===== src/rtl/lcd_pkg.sv =====
// Shared definitions for the HD44780 byte driver: command bytes, init ROM and FSM states.
package lcd_pkg;

  localparam logic [7:0] FUNC_SET_8B2L = 8'h38;
  localparam logic [7:0] DISP_ON       = 8'h0C;
  localparam logic [7:0] CLEAR         = 8'h01;
  localparam logic [7:0] ENTRY_INC     = 8'h06;
  localparam logic [7:0] SET_DDRAM     = 8'h80;
  localparam logic [7:0] HOME          = 8'h02;

  localparam int unsigned INIT_LEN = 5;

  typedef enum logic [2:0] {
    StPwrWait,
    StInitLoad,
    StSetup,
    StPulse,
    StHold,
    StExec,
    StIdle
  } lcd_state_e;

  function automatic logic [7:0] init_rom(input logic [2:0] idx);
    unique case (idx)
      3'd0:    init_rom = FUNC_SET_8B2L;
      3'd1:    init_rom = DISP_ON;
      3'd2:    init_rom = CLEAR;
      3'd3:    init_rom = ENTRY_INC;
      default: init_rom = SET_DDRAM;
    endcase
  endfunction

  // Timer reload value for a phase of `cycles` length; zero-length phases still take one cycle.
  function automatic int unsigned phase_ld(input int unsigned cycles);
    phase_ld = (cycles == 0) ? 0 : cycles - 1;
  endfunction

endpackage


===== src/rtl/lcd_timer.sv =====
// Loadable down-counter shared by every LCD timing phase; saturates at zero.
module lcd_timer
  import lcd_pkg::*;
#(
  parameter int unsigned CNT_W   = 20,
  parameter int unsigned RST_VAL = 0
) (
  input  logic             i_clk,
  input  logic             i_rst_n,
  input  logic             i_load,
  input  logic [CNT_W-1:0] i_load_val,
  input  logic             i_count,
  output logic             o_done
);

  logic [CNT_W-1:0] r_cnt;

  always_ff @(posedge i_clk or negedge i_rst_n) begin
    if (!i_rst_n) begin
      r_cnt <= CNT_W'(RST_VAL);
    end else if (i_load) begin
      r_cnt <= i_load_val;
    end else if (i_count && (r_cnt != '0)) begin
      r_cnt <= r_cnt - 1'b1;
    end
  end

  assign o_done = (r_cnt == '0);

endmodule


===== src/rtl/lcd_bus_ctrl.sv =====
// HD44780 byte driver: runs the power-up init sequence, then writes handshaked bytes
// with setup/pulse/hold strobe timing and the controller's execution delay.
module lcd_bus_ctrl
  import lcd_pkg::*;
#(
  parameter int unsigned PWRUP_CYCLES    = 750000,
  parameter int unsigned SETUP_CYCLES    = 4,
  parameter int unsigned PULSE_CYCLES    = 16,
  parameter int unsigned HOLD_CYCLES     = 4,
  parameter int unsigned WAIT_CYCLES     = 2500,
  parameter int unsigned CLR_WAIT_CYCLES = 82000,
  parameter int unsigned CNT_W           = 20
) (
  input  logic       iCLK_50MHZ,
  input  logic       iRST_N,
  input  logic       iVALID,
  input  logic       iRS,
  input  logic [7:0] iDATA,
  output logic       oREADY,
  output logic       oINIT_DONE,
  output logic [7:0] DATA_BUS,
  output logic       LCD_RW,
  output logic       LCD_E,
  output logic       LCD_RS
);

  lcd_state_e       r_state, w_state_nxt;
  logic             r_ready, w_ready_nxt;
  logic             r_init_done, w_init_done_nxt;
  logic             r_e, w_e_nxt;
  logic             r_rs, w_rs_nxt;
  logic [7:0]       r_data, w_data_nxt;
  logic [2:0]       r_idx, w_idx_nxt;
  logic             w_load;
  logic [CNT_W-1:0] w_load_val;
  logic             w_t_done;
  logic             w_slow;

  lcd_timer #(
    .CNT_W  (CNT_W),
    .RST_VAL(phase_ld(PWRUP_CYCLES))
  ) u_timer (
    .i_clk     (iCLK_50MHZ),
    .i_rst_n   (iRST_N),
    .i_load    (w_load),
    .i_load_val(w_load_val),
    .i_count   (1'b1),
    .o_done    (w_t_done)
  );

  // Clear and return-home (0x01..0x03) need the long execution wait.
  assign w_slow = !r_rs && (r_data[7:2] == 6'b0);

  always_ff @(posedge iCLK_50MHZ or negedge iRST_N) begin
    if (!iRST_N) begin
      r_state     <= StPwrWait;
      r_ready     <= 1'b0;
      r_init_done <= 1'b0;
      r_e         <= 1'b0;
      r_rs        <= 1'b0;
      r_data      <= 8'h00;
      r_idx       <= 3'd0;
    end else begin
      r_state     <= w_state_nxt;
      r_ready     <= w_ready_nxt;
      r_init_done <= w_init_done_nxt;
      r_e         <= w_e_nxt;
      r_rs        <= w_rs_nxt;
      r_data      <= w_data_nxt;
      r_idx       <= w_idx_nxt;
    end
  end

  always_comb begin
    w_state_nxt     = r_state;
    w_ready_nxt     = r_ready;
    w_init_done_nxt = r_init_done;
    w_e_nxt         = r_e;
    w_rs_nxt        = r_rs;
    w_data_nxt      = r_data;
    w_idx_nxt       = r_idx;
    w_load          = 1'b0;
    w_load_val      = '0;
    unique case (r_state)
      StPwrWait: begin
        if (w_t_done) w_state_nxt = StInitLoad;
      end
      StInitLoad: begin
        w_data_nxt  = init_rom(r_idx);
        w_rs_nxt    = 1'b0;
        w_state_nxt = StSetup;
        w_load      = 1'b1;
        w_load_val  = CNT_W'(phase_ld(SETUP_CYCLES));
      end
      StSetup: begin
        if (w_t_done) begin
          w_state_nxt = StPulse;
          w_e_nxt     = 1'b1;
          w_load      = 1'b1;
          w_load_val  = CNT_W'(phase_ld(PULSE_CYCLES));
        end
      end
      StPulse: begin
        if (w_t_done) begin
          w_state_nxt = StHold;
          w_e_nxt     = 1'b0;
          w_load      = 1'b1;
          w_load_val  = CNT_W'(phase_ld(HOLD_CYCLES));
        end
      end
      StHold: begin
        if (w_t_done) begin
          w_state_nxt = StExec;
          w_load      = 1'b1;
          w_load_val  = w_slow ? CNT_W'(phase_ld(CLR_WAIT_CYCLES))
                               : CNT_W'(phase_ld(WAIT_CYCLES));
        end
      end
      StExec: begin
        if (w_t_done) begin
          if (!r_init_done && (r_idx != 3'(INIT_LEN - 1))) begin
            w_idx_nxt   = r_idx + 3'd1;
            w_state_nxt = StInitLoad;
          end else begin
            w_init_done_nxt = 1'b1;
            w_ready_nxt     = 1'b1;
            w_state_nxt     = StIdle;
          end
        end
      end
      StIdle: begin
        if (iVALID && r_ready) begin
          w_rs_nxt    = iRS;
          w_data_nxt  = iDATA;
          w_ready_nxt = 1'b0;
          w_state_nxt = StSetup;
          w_load      = 1'b1;
          w_load_val  = CNT_W'(phase_ld(SETUP_CYCLES));
        end
      end
      default: w_state_nxt = StPwrWait;
    endcase
  end

  assign oREADY     = r_ready;
  assign oINIT_DONE = r_init_done;
  assign DATA_BUS   = r_data;
  assign LCD_RS     = r_rs;
  assign LCD_E      = r_e;
  assign LCD_RW     = 1'b0;

endmodule


===== config.mk =====
export PLATFORM = asap7
export DESIGN_NAME = lcd_bus_ctrl
export DESIGN_NICKNAME = d
export VERILOG_FILES = /design/src/rtl/lcd_pkg.sv /design/src/rtl/lcd_timer.sv /design/src/rtl/lcd_bus_ctrl.sv
export SDC_FILE = /design/constraint.sdc
export NUM_CORES = 1
export LEC_CHECK = 0
export ABC_AREA = 1
export CAP_MARGIN = 20
export CORE_ASPECT_RATIO = 1.2
export CORE_MARGIN = 1
export CORE_UTILIZATION = 45
export CORNER = TC
export DETAILED_ROUTE_END_ITERATION = 8
export DONT_BUFFER_PORTS = 1
export MAX_ROUTING_LAYER = M5
export SLEW_MARGIN = 20
export SYNTH_ARGS = -nofsm -noshare
export SYNTH_HDL_FRONTEND = slang
export SYNTH_SLANG_ARGS = --single-unit

===== constraint.sdc =====
# times in ps, capacitances in fF
create_clock -name iCLK_50MHZ -period 379 [get_ports iCLK_50MHZ]
set_clock_uncertainty 20 [all_clocks]
set_input_delay 75.8 -clock iCLK_50MHZ [delete_from_list [all_inputs] [get_ports iCLK_50MHZ]]
set_output_delay 75.8 -clock iCLK_50MHZ [all_outputs]
set_load 3 [all_outputs]

==> results of run 1 <==
[per-stage QoR]
stage	cell area, um2	util [%]
after floorplan	36.5	-
after global placement	38.5	51.0
after detailed placement	38.5	51.0
after CTS	39.5	52.3
after global routing	39.6	52.4
final	39.6	52.4
[registers in the layout, summed over array words and instances, names as in the netlist]
register       count
LCD_RS             1
LCD_E              1
r_state            3
oREADY             1
DATA_BUS           8
oINIT_DONE         1
r_idx              3
u_timer.r_cnt     20
[cells in the mapped netlist (3+ instances only)]
| library cell | instances |
|---|---|
| AOI21x1 | 16 |
| XOR2x2 | 5 |
| NAND2x1 | 33 |
| DFFASRHQNx1 | 38 |
| XNOR2x2 | 4 |
| NAND3x1 | 7 |
| BUFx3 | 4 |
| OR3x1 | 3 |
| AND2x2 | 10 |
| AO32x1 | 3 |
| NOR3x1 | 3 |
| NOR2x2 | 3 |
| AO21x1 | 17 |
| AOI211x1 | 3 |
| NOR2x1 | 19 |
| NAND2x2 | 3 |
| AND3x1 | 12 |
| INVx1 | 35 |
| OAI21x1 | 12 |
[kinds of logic (layout without fill, tap and decap cells)]
| group | Yosys count | in the layout | share of synthesized area (%) |
|---|---|---|---|
| xor gates and xnor gates | 9 | 9 | 4.14 |
| DFF | 38 | 38 | 41.4 |
| and+or+nand+nor | 97 | 97 | 28.3 |
| buffers and inverters | 45 | 56 | 6.78 |
| other | 2 | 39 | 0.251 |
| AOI/OAI and AO/OA | 59 | 59 | 19.2 |
[report_power, final]
part	switching [mW]	internal (mW)	total, mW
combinational	0.00553	0.000565	0.00612
clock	0.0388	0.0358	0.0746
sequential	0	0.0818	0.0818
[worst paths after layout]
kind	from	to	slack, ps	cells past startpoint
hold / removal	iDATA[0]	DATA_BUS[0]	16	3
setup reg to reg	u_timer.r_cnt[0]	u_timer.r_cnt[7]	21	7
hold reg to reg	DATA_BUS[0]	DATA_BUS[0]	35	1
min in group asynchronous	iRST_N	DATA_BUS[0]	37	1
setup / recovery	u_timer.r_cnt[0]	u_timer.r_cnt[7]	21	7
max in group asynchronous	iRST_N	u_timer.r_cnt[19]	214	1
[worst max-delay path: cells and delay by family (launching register included)]
kind / cells / cell delay (ps)
buffers and inverters: 1 / 36
and+or+nand+nor: 5 / 166
DFF: 1 / 81
AOI/OAI and AO/OA: 1 / 26
[what timing repair did]
action,4_1_cts,5_1_grt
gates resized for setup,0,0
endpoints found under the hold margin,39,1
endpoints found under the setup margin,0,0
hold buffers,2,1
[routing by layer]
metal | wire length (um) | track usage, % | vias up
M4 | 42 | 2.54 | 18
M1 | - | - | 861
M3 | 337 | 15.1 | 77
M7 | 0 | - | -
M2 | 222 | 14.3 | 1286
M6 | 0 | - | 0
M5 | 24 | 2.29 | 0
[layout make-up]
class | instances | area (um2) | share of cell area (%)
clock buffers | 8 | 0.816 | 2.06
multi-input cells | 165 | 18.0 | 45.4
well taps | 70 | 2.04 | 5.16
flip-flops and latches | 38 | 14.4 | 36.4
tie cells | 39 | 1.71 | 4.31
repair buffers | 10 | 0.889 | 2.25
inverters | 38 | 1.72 | 4.35
==> out/summary.txt, run 1 <==
Non-Filler Instances -> 368
RSZ-0062 raised after global routing -> false
FP Rows -> 35
core area -> 75.5 um2
total negative slack -> 0 ps
Remaining DRCs -> 0
DP HPWL -> 488 um
initial core utilization -> 46.1%
Ports -> 25
most used cell, CP -> NAND2x2
area grow syn2layout -> 13.6%
Max Cap Viol -> 0
cell taking the most area after synthesis -> DFFASRHQNx1
1st-pass router iterations -> 2
CP max FO -> 14
Critical Path End Type -> register
Inserted Clock Buffers -> 5
Clk Latency, worst-skew pair -> 54 ps
Mean Syn Cell Area -> 0.139 um2
Synth area leaders -> DFFASRHQNx1, NAND2x1, AOI21x1, NOR2x1, INVx1
WP data required -> 391 ps
sequential-to-total area share from yosys stat -> 41.4%
CP Launch Type -> register
Fmax -> 2.79 GHz
# diodes -> 0
Async S/R FF share, synth -> 100%
Critical Path, Cell by Cell -> NAND2x2 > NOR2x2 > NAND2x2 > NOR3x2 > BUFx3 > AND3x1 > AOI21x1
Fillers -> 424
library cells used by synthesis -> 33
Die X -> 10.0 um
CTS clock-pin slew for the worst setup and hold paths -> 36 ps
TritonCTS clock tree -> built
top-area cell type share of the netlist area -> 41.4%
antenna viol nets, final -> 0
clock root cell -> BUFx2
Setup WS pre-CTS -> 27.2 ps
yosys warns -> 1
DP Cell Count -> 357
Slew headroom -> 37.6%
final total power -> 0.163 mW
final worst slack -> 20.6 ps
total die area -> 117 um2
WP data arrival -> 371 ps
global route overflow -> 0
WL/cell -> 1.70 um
vias in the first global route -> 2,165
final WL -> 626 um
# clock sinks -> 38
H-tree depth -> 2
hold_ws -> 15.9 ps
Syn Inst Count -> 250
Die Ht -> 11.6 um
total track usage -> 9.19%
initial drt markers -> 37
final number of hold-violating endpoints -> 0
Slowest-stage cell, CP -> DFFASRHQNx1
most frequent cells in the layout -> DFFASRHQNx1, TIEHIx1, INVx1
Final setup violation count -> 0
gp weighted congestion -> 0.567
Leak -> 32.3 nW
Worst Tran Pin Value -> 200 ps
maximum clock path buffer count -> 2
Vias/cell -> 6.09
Power Density -> 4110 nW/um2
min Tclk post-route -> 358 ps
ys flop type -> DFFASRHQNx1
synthesized cell area -> 34.8 um2
status -> finished clean
first-pass GRT wire length -> 1.04 mm
Layout Nets -> 309
maximum VDD drop -> 1.17 mV
share of cells above drive strength 1 -> 17.4%
DR vias -> 2,242
fin crit share -> 94.6%
crit path kind -> reg -> reg
postcts setup bufs -> 0
Port Buf Inserts -> 0
HP Class -> in -> reg
Seq cells post-synth -> 38
delay of the slowest cell on the worst path -> 81 ps
largest net degree at the start of global routing -> 39
fin. max-slew vios -> 0
(Power assumes the default switching activity.)
==> inputs of run 2 (changes only) <==
--- a/config.mk
+++ b/config.mk
@@ -7,3 +7,2 @@
 export LEC_CHECK = 0
-export ABC_AREA = 1
 export CAP_MARGIN = 20
==> constraint.sdc (replaced) <==
# times in ps, capacitances in fF
create_clock -name iCLK_50MHZ -period 379 [get_ports iCLK_50MHZ]
set_clock_uncertainty 20 [all_clocks]
set_input_delay 18.95 -clock iCLK_50MHZ [delete_from_list [all_inputs] [get_ports iCLK_50MHZ]]
set_output_delay 18.95 -clock iCLK_50MHZ [all_outputs]
set_load 3 [all_outputs]
==> out/summary.txt, run 2 <==
status -> finished clean
Leak -> 35.7 nW
Layout Nets -> 320
final number of hold-violating endpoints -> 0
DR WL M3 -> 362 um
min Tclk post-route -> 337 ps
total die area -> 113 um2
global route overflow -> 0
initial drt markers -> 40
CP Launch Type -> register
Vias/cell -> 6.46
Power Density -> 3750 nW/um2
Fillers -> 383
top-area cell type share of the netlist area -> 43.3%
Top reg by flops -> u_timer.r_cnt
maximum clock path buffer count -> 2
first-pass GRT wire length -> 1.11 mm
Mean Syn Cell Area -> 0.144 um2
WL M2 -> 245 um
CTS clock-pin slew for the worst setup and hold paths -> 39 ps
worst hold start -> iVALID
Multi-input gate area -> 17.1 um2
vias in the first global route -> 2,322
cell taking the most area after synthesis -> DFFASRHQNx1
Slew headroom -> 65.7%
gp weighted congestion -> 0.562
Syn Inst Count -> 232
Die Ht -> 11.4 um
TritonCTS clock tree -> built
Clk Latency, worst-skew pair -> 55 ps
Remaining DRCs -> 0
Setup WS pre-CTS -> 53.4 ps
Seq cells post-synth -> 38
most frequent cells in the layout -> BUFx2, DFFASRHQNx1, TIEHIx1
synthesized cell area -> 33.3 um2
# diodes -> 0
CTS Hold Bufs -> 35
Die X -> 9.85 um
Async S/R FF share, synth -> 100%
CP max FO -> 11
WP data required -> 398 ps
RSZ-0062 raised after global routing -> false
# clock sinks -> 38
total track usage -> 9.88%
WP data arrival -> 355 ps
total negative slack -> 0 ps
Worst Tran Pin Value -> 110 ps
fin. max-slew vios -> 0
Synth area leaders -> DFFASRHQNx1, OA21x2, AND2x2, AND3x1, AO21x1
area grow syn2layout -> 19.8%
max reg flops -> 20
Ports -> 25
fin crit share -> 88.8%
initial core utilization -> 46.7%
antenna viol nets, final -> 0
postcts setup bufs -> 0
Critical Path End Type -> register
yosys warns -> 1
commonest non-fill, non-tap cell in the layout -> BUFx2
share of cells above drive strength 1 -> 36.2%
library cells used by synthesis -> 35
maximum VDD drop -> 1.41 mV
Max Cap Viol -> 0
final WL -> 674 um
Setup crit start -> u_timer.r_cnt[0]
ys flop type -> DFFASRHQNx1
sequential-to-total area share from yosys stat -> 43.3%
Post-CTS Resized -> 0
Synth top cells by count -> DFFASRHQNx1, INVx1, AND2x2, AND3x1, AO21x1
DP HPWL -> 483 um
FF+latch area -> 14.4 um2
crit path kind -> reg -> reg
1st-pass router iterations -> 3
Final setup violation count -> 0
clock root cell -> BUFx2
Port Buf Inserts -> 0
Fmax -> 2.97 GHz
Worst R2R Start -> u_timer.r_cnt[0]
core area -> 71.4 um2
final worst slack -> 42.3 ps
HP Class -> in -> reg
WL/cell -> 1.79 um
DR vias -> 2,436
Inserted Clock Buffers -> 5
count leader, synth -> DFFASRHQNx1
largest net degree at the start of global routing -> 26
FP Rows -> 34
H-tree depth -> 2
WL M4 -> 49 um
run 2: cell count changes in the layout (fill, tap and decap cells not counted), sizes merged, moves of 11 or more:
cell,change
NOR2,-16
BUF,+29
OAI21,-11
OA21,+14
INV,-15
NAND2,-24
AND4,+13
run 2: cell families after synthesis:
group           share of synthesized area (%)
other cells                             0.263
simple gates                             27.1
compound gates                           19.5
flops                                    43.3
xor+xnor                                 4.86
buf+inv                                  5.08
run 2: layout make-up:
type | instances | share of cell area [%]
multi-input combinational | 162 | 42.9
sequential | 38 | 36.1
timing repair buffer | 41 | 7.71
tap | 68 | 4.97
tie | 39 | 4.28
inverter | 21 | 2.30
clock buffer | 6 | 1.35
clock inverter | 2 | 0.365
run 2: where the power goes:
part	switching [mW]	internal [mW]
combinational	0.00627	0.00257
clock	0.0409	0.0245
sequential	0	0.0753
total	0.0472	0.102
run 2: worst paths after layout:
kind,cells past startpoint,slack [ps],end
max in group asynchronous,5,238,r_state[0]
setup / recovery,6,42,u_timer.r_cnt[15]
hold reg to reg,1,40,oREADY
setup reg to reg,6,42,u_timer.r_cnt[15]
min in group asynchronous,4,6,u_timer.r_cnt[17]
hold / removal,4,5,DATA_BUS[6]
run 2: layer usage:
| metal | track usage (%) | share of wire (%) |
|---|---|---|
| M6 | - | 0 |
| M2 | 16.7 | 36 |
| M4 | 1.97 | 7.3 |
| M3 | 16.2 | 54 |
| M5 | 1.93 | 2.5 |
| M7 | - | 0 |
run 2: critical path, cell delays in order, from the launching register on:
cell and delay, ps:
DFFASRHQNx1 87, AND4x2 47, BUFx3 32, AND5x2 49, AND4x1 38, XNOR2x1 24, AND2x4 21
run 2: through the flow:
step | util [%] | std cells | instance area [um2] | hold slack (ps) | total power [mW]
2_1_floorplan | - | 269 | 34.9 | -27.7 | 0.0810
3_3_place_gp | 51.3 | 334 | 36.7 | -22.7 | 0.0809
3_5_place_dp | 51.3 | 334 | 36.7 | -22.4 | 0.0809
4_1_cts | 55.9 | 377 | 39.9 | 2.83 | 0.151
5_1_grt | 55.9 | 377 | 39.9 | 3.90 | 0.154
6_report | 55.9 | 377 | 39.9 | 4.75 | 0.150
==> inputs of run 3 (changes only) <==
Settings changed: CORE_UTILIZATION 45 to 60, CTS_BUF_LIST from default to BUFx8_ASAP7_75t_R, PLACE_DENSITY from default to 0.78.
==> out/summary.txt, run 3 (synthesis results as in run 2) <==
clock root cell -> BUFx8
DP HPWL -> 461 um
Inserted Clock Buffers -> 5
status -> complete, but fails checks
maximum VDD drop -> 2.04 mV
gp weighted congestion -> 0.588
TritonCTS clock tree -> built
crit path kind -> reg -> reg
delay of the slowest cell on the worst path -> 70 ps
DP Cell Count -> 323
Fillers -> 266
Layout Nets -> 306
fin. max-slew vios -> 0
total track usage -> 12.2%
area grow syn2layout -> 17.3%
HP Class -> in -> async
Slew headroom -> 41.4%
FF+latch area -> 14.4 um2
Fmax -> 3.06 GHz
first-pass GRT wire length -> 1.05 mm
total negative slack -> 0 ps
Die Ht -> 10.2 um
# diodes -> 0
CTS clock-pin slew for the worst setup and hold paths -> 16 ps
WL/cell -> 1.80 um
Setup crit start -> oREADY
1st-pass router iterations -> 3
Port Buf Inserts -> 0
WP data arrival -> 349 ps
gr busiest metal -> M3
grt M2 use -> 18.3%
global route overflow -> 0
# clock sinks -> 38
FP Rows -> 29
RSZ-0062 raised after global routing -> false
Max Cap Viol -> 0
Worst R2R Start -> oREADY
largest net degree at the start of global routing -> 39
hold_ws -> -2.99 ps
Slowest-stage cell, CP -> DFFASRHQNx1
Post-CTS Resized -> 0
worst path bufs/invs -> 2
CP Launch Type -> register
Final setup violation count -> 0
core area -> 52.9 um2
failing checks -> negative hold slack
Ports -> 25
Top delay family on crit path -> simple AND/OR/NAND/NOR gates
Worst Tran Pin Value -> 187 ps
antenna viol nets, final -> 0
Vias/cell -> 6.79
Die X -> 8.80 um
most frequent cells in the layout -> DFFASRHQNx1, TIEHIx1, BUFx2
fin crit share -> 86.3%
total die area -> 89.4 um2
maximum clock path buffer count -> 2
CP max FO -> 15
max reg flops -> 20
Power Density -> 4660 nW/um2
Multi-input gate area -> 17.1 um2
Top reg by flops -> u_timer.r_cnt
WP data required -> 401 ps
Critical Path, Cell by Cell -> INVx1 > AND4x2 > NOR2x1 > BUFx3 > AND5x1 > OR3x1
vias in the first global route -> 2,289
Clk Latency, worst-skew pair -> 48 ps
initial drt markers -> 57
Leak -> 34.9 nW
Critical Path End Type -> register
grt M3 use -> 21.6%
DR vias -> 2,396
initial core utilization -> 63.0%
H-tree depth -> 2
share of cells above drive strength 1 -> 33.2%
Non-Filler Instances -> 353
min Tclk post-route -> 327 ps
M4 Use GR -> 2.45%
final number of hold-violating endpoints -> 8
final WL -> 636 um
Remaining DRCs -> 0
[run 3: cell count changes in the layout (fill, tap and decap cells not counted)]
cell / change
BUFx2: -18
INVx3: -2
INVx2: +1
INVx4: +1
BUFx3: -1
BUFx8: +5
[run 3: routing by layer]
layer  routed length [um]  part of all wire [%]
M3                    350                    55
M7                      0                     0
M5                     23                   3.6
M2                    205                    32
M4                     57                   9.0
M6                      0                     0
[run 3: through the flow]
step / setup WS [ps] / instance area (um2) / util (%) / total power, mW
6_report: 52.0 / 39.1 / 73.9 / 0.182
5_1_grt: 43.8 / 39.1 / 73.9 / 0.187
4_1_cts: 54.9 / 39.1 / 73.9 / 0.182
3_5_place_dp: 56.7 / 36.3 / 68.6 / 0.0809
3_3_place_gp: 61.3 / 36.3 / 68.6 / 0.0809
2_1_floorplan: 71.8 / 34.9 / - / 0.0810
[run 3: worst paths after layout]
check	end	slack, ps	cells after the start
max	u_timer.r_cnt[14]	52	6
min	oREADY	-3	2
max reg2reg	u_timer.r_cnt[14]	52	6
min reg2reg	DATA_BUS[7]	42	1
max in group asynchronous	u_timer.r_cnt[0]	252	2
min in group iCLK_50MHZ	oREADY	5	3
[run 3: cell type report]
cell class	instances	share of cell area (%)
Timing Repair Buffer	27	5.22
Multi-Input combinational cell	162	43.8
Clock buffer	6	2.69
Tie cell	39	4.37
Clock inverter	2	0.373
Tap cell	58	4.33
Inverter	21	2.35
Sequential cell	38	36.9
[run 3: repair_timing]
action,in CTS,in global routing
hold buffers,22,0
hold endpoints to repair,48,0
endpoints found under the setup margin,0,0
setup buffers,0,0
[run 3: where the power goes]
group          internal, mW  leakage (nW)  switching [mW]
clock                0.0556          1.59          0.0423
sequential           0.0763          6.17               0
combinational       0.00191          27.1         0.00587
total                 0.134          34.9          0.0482
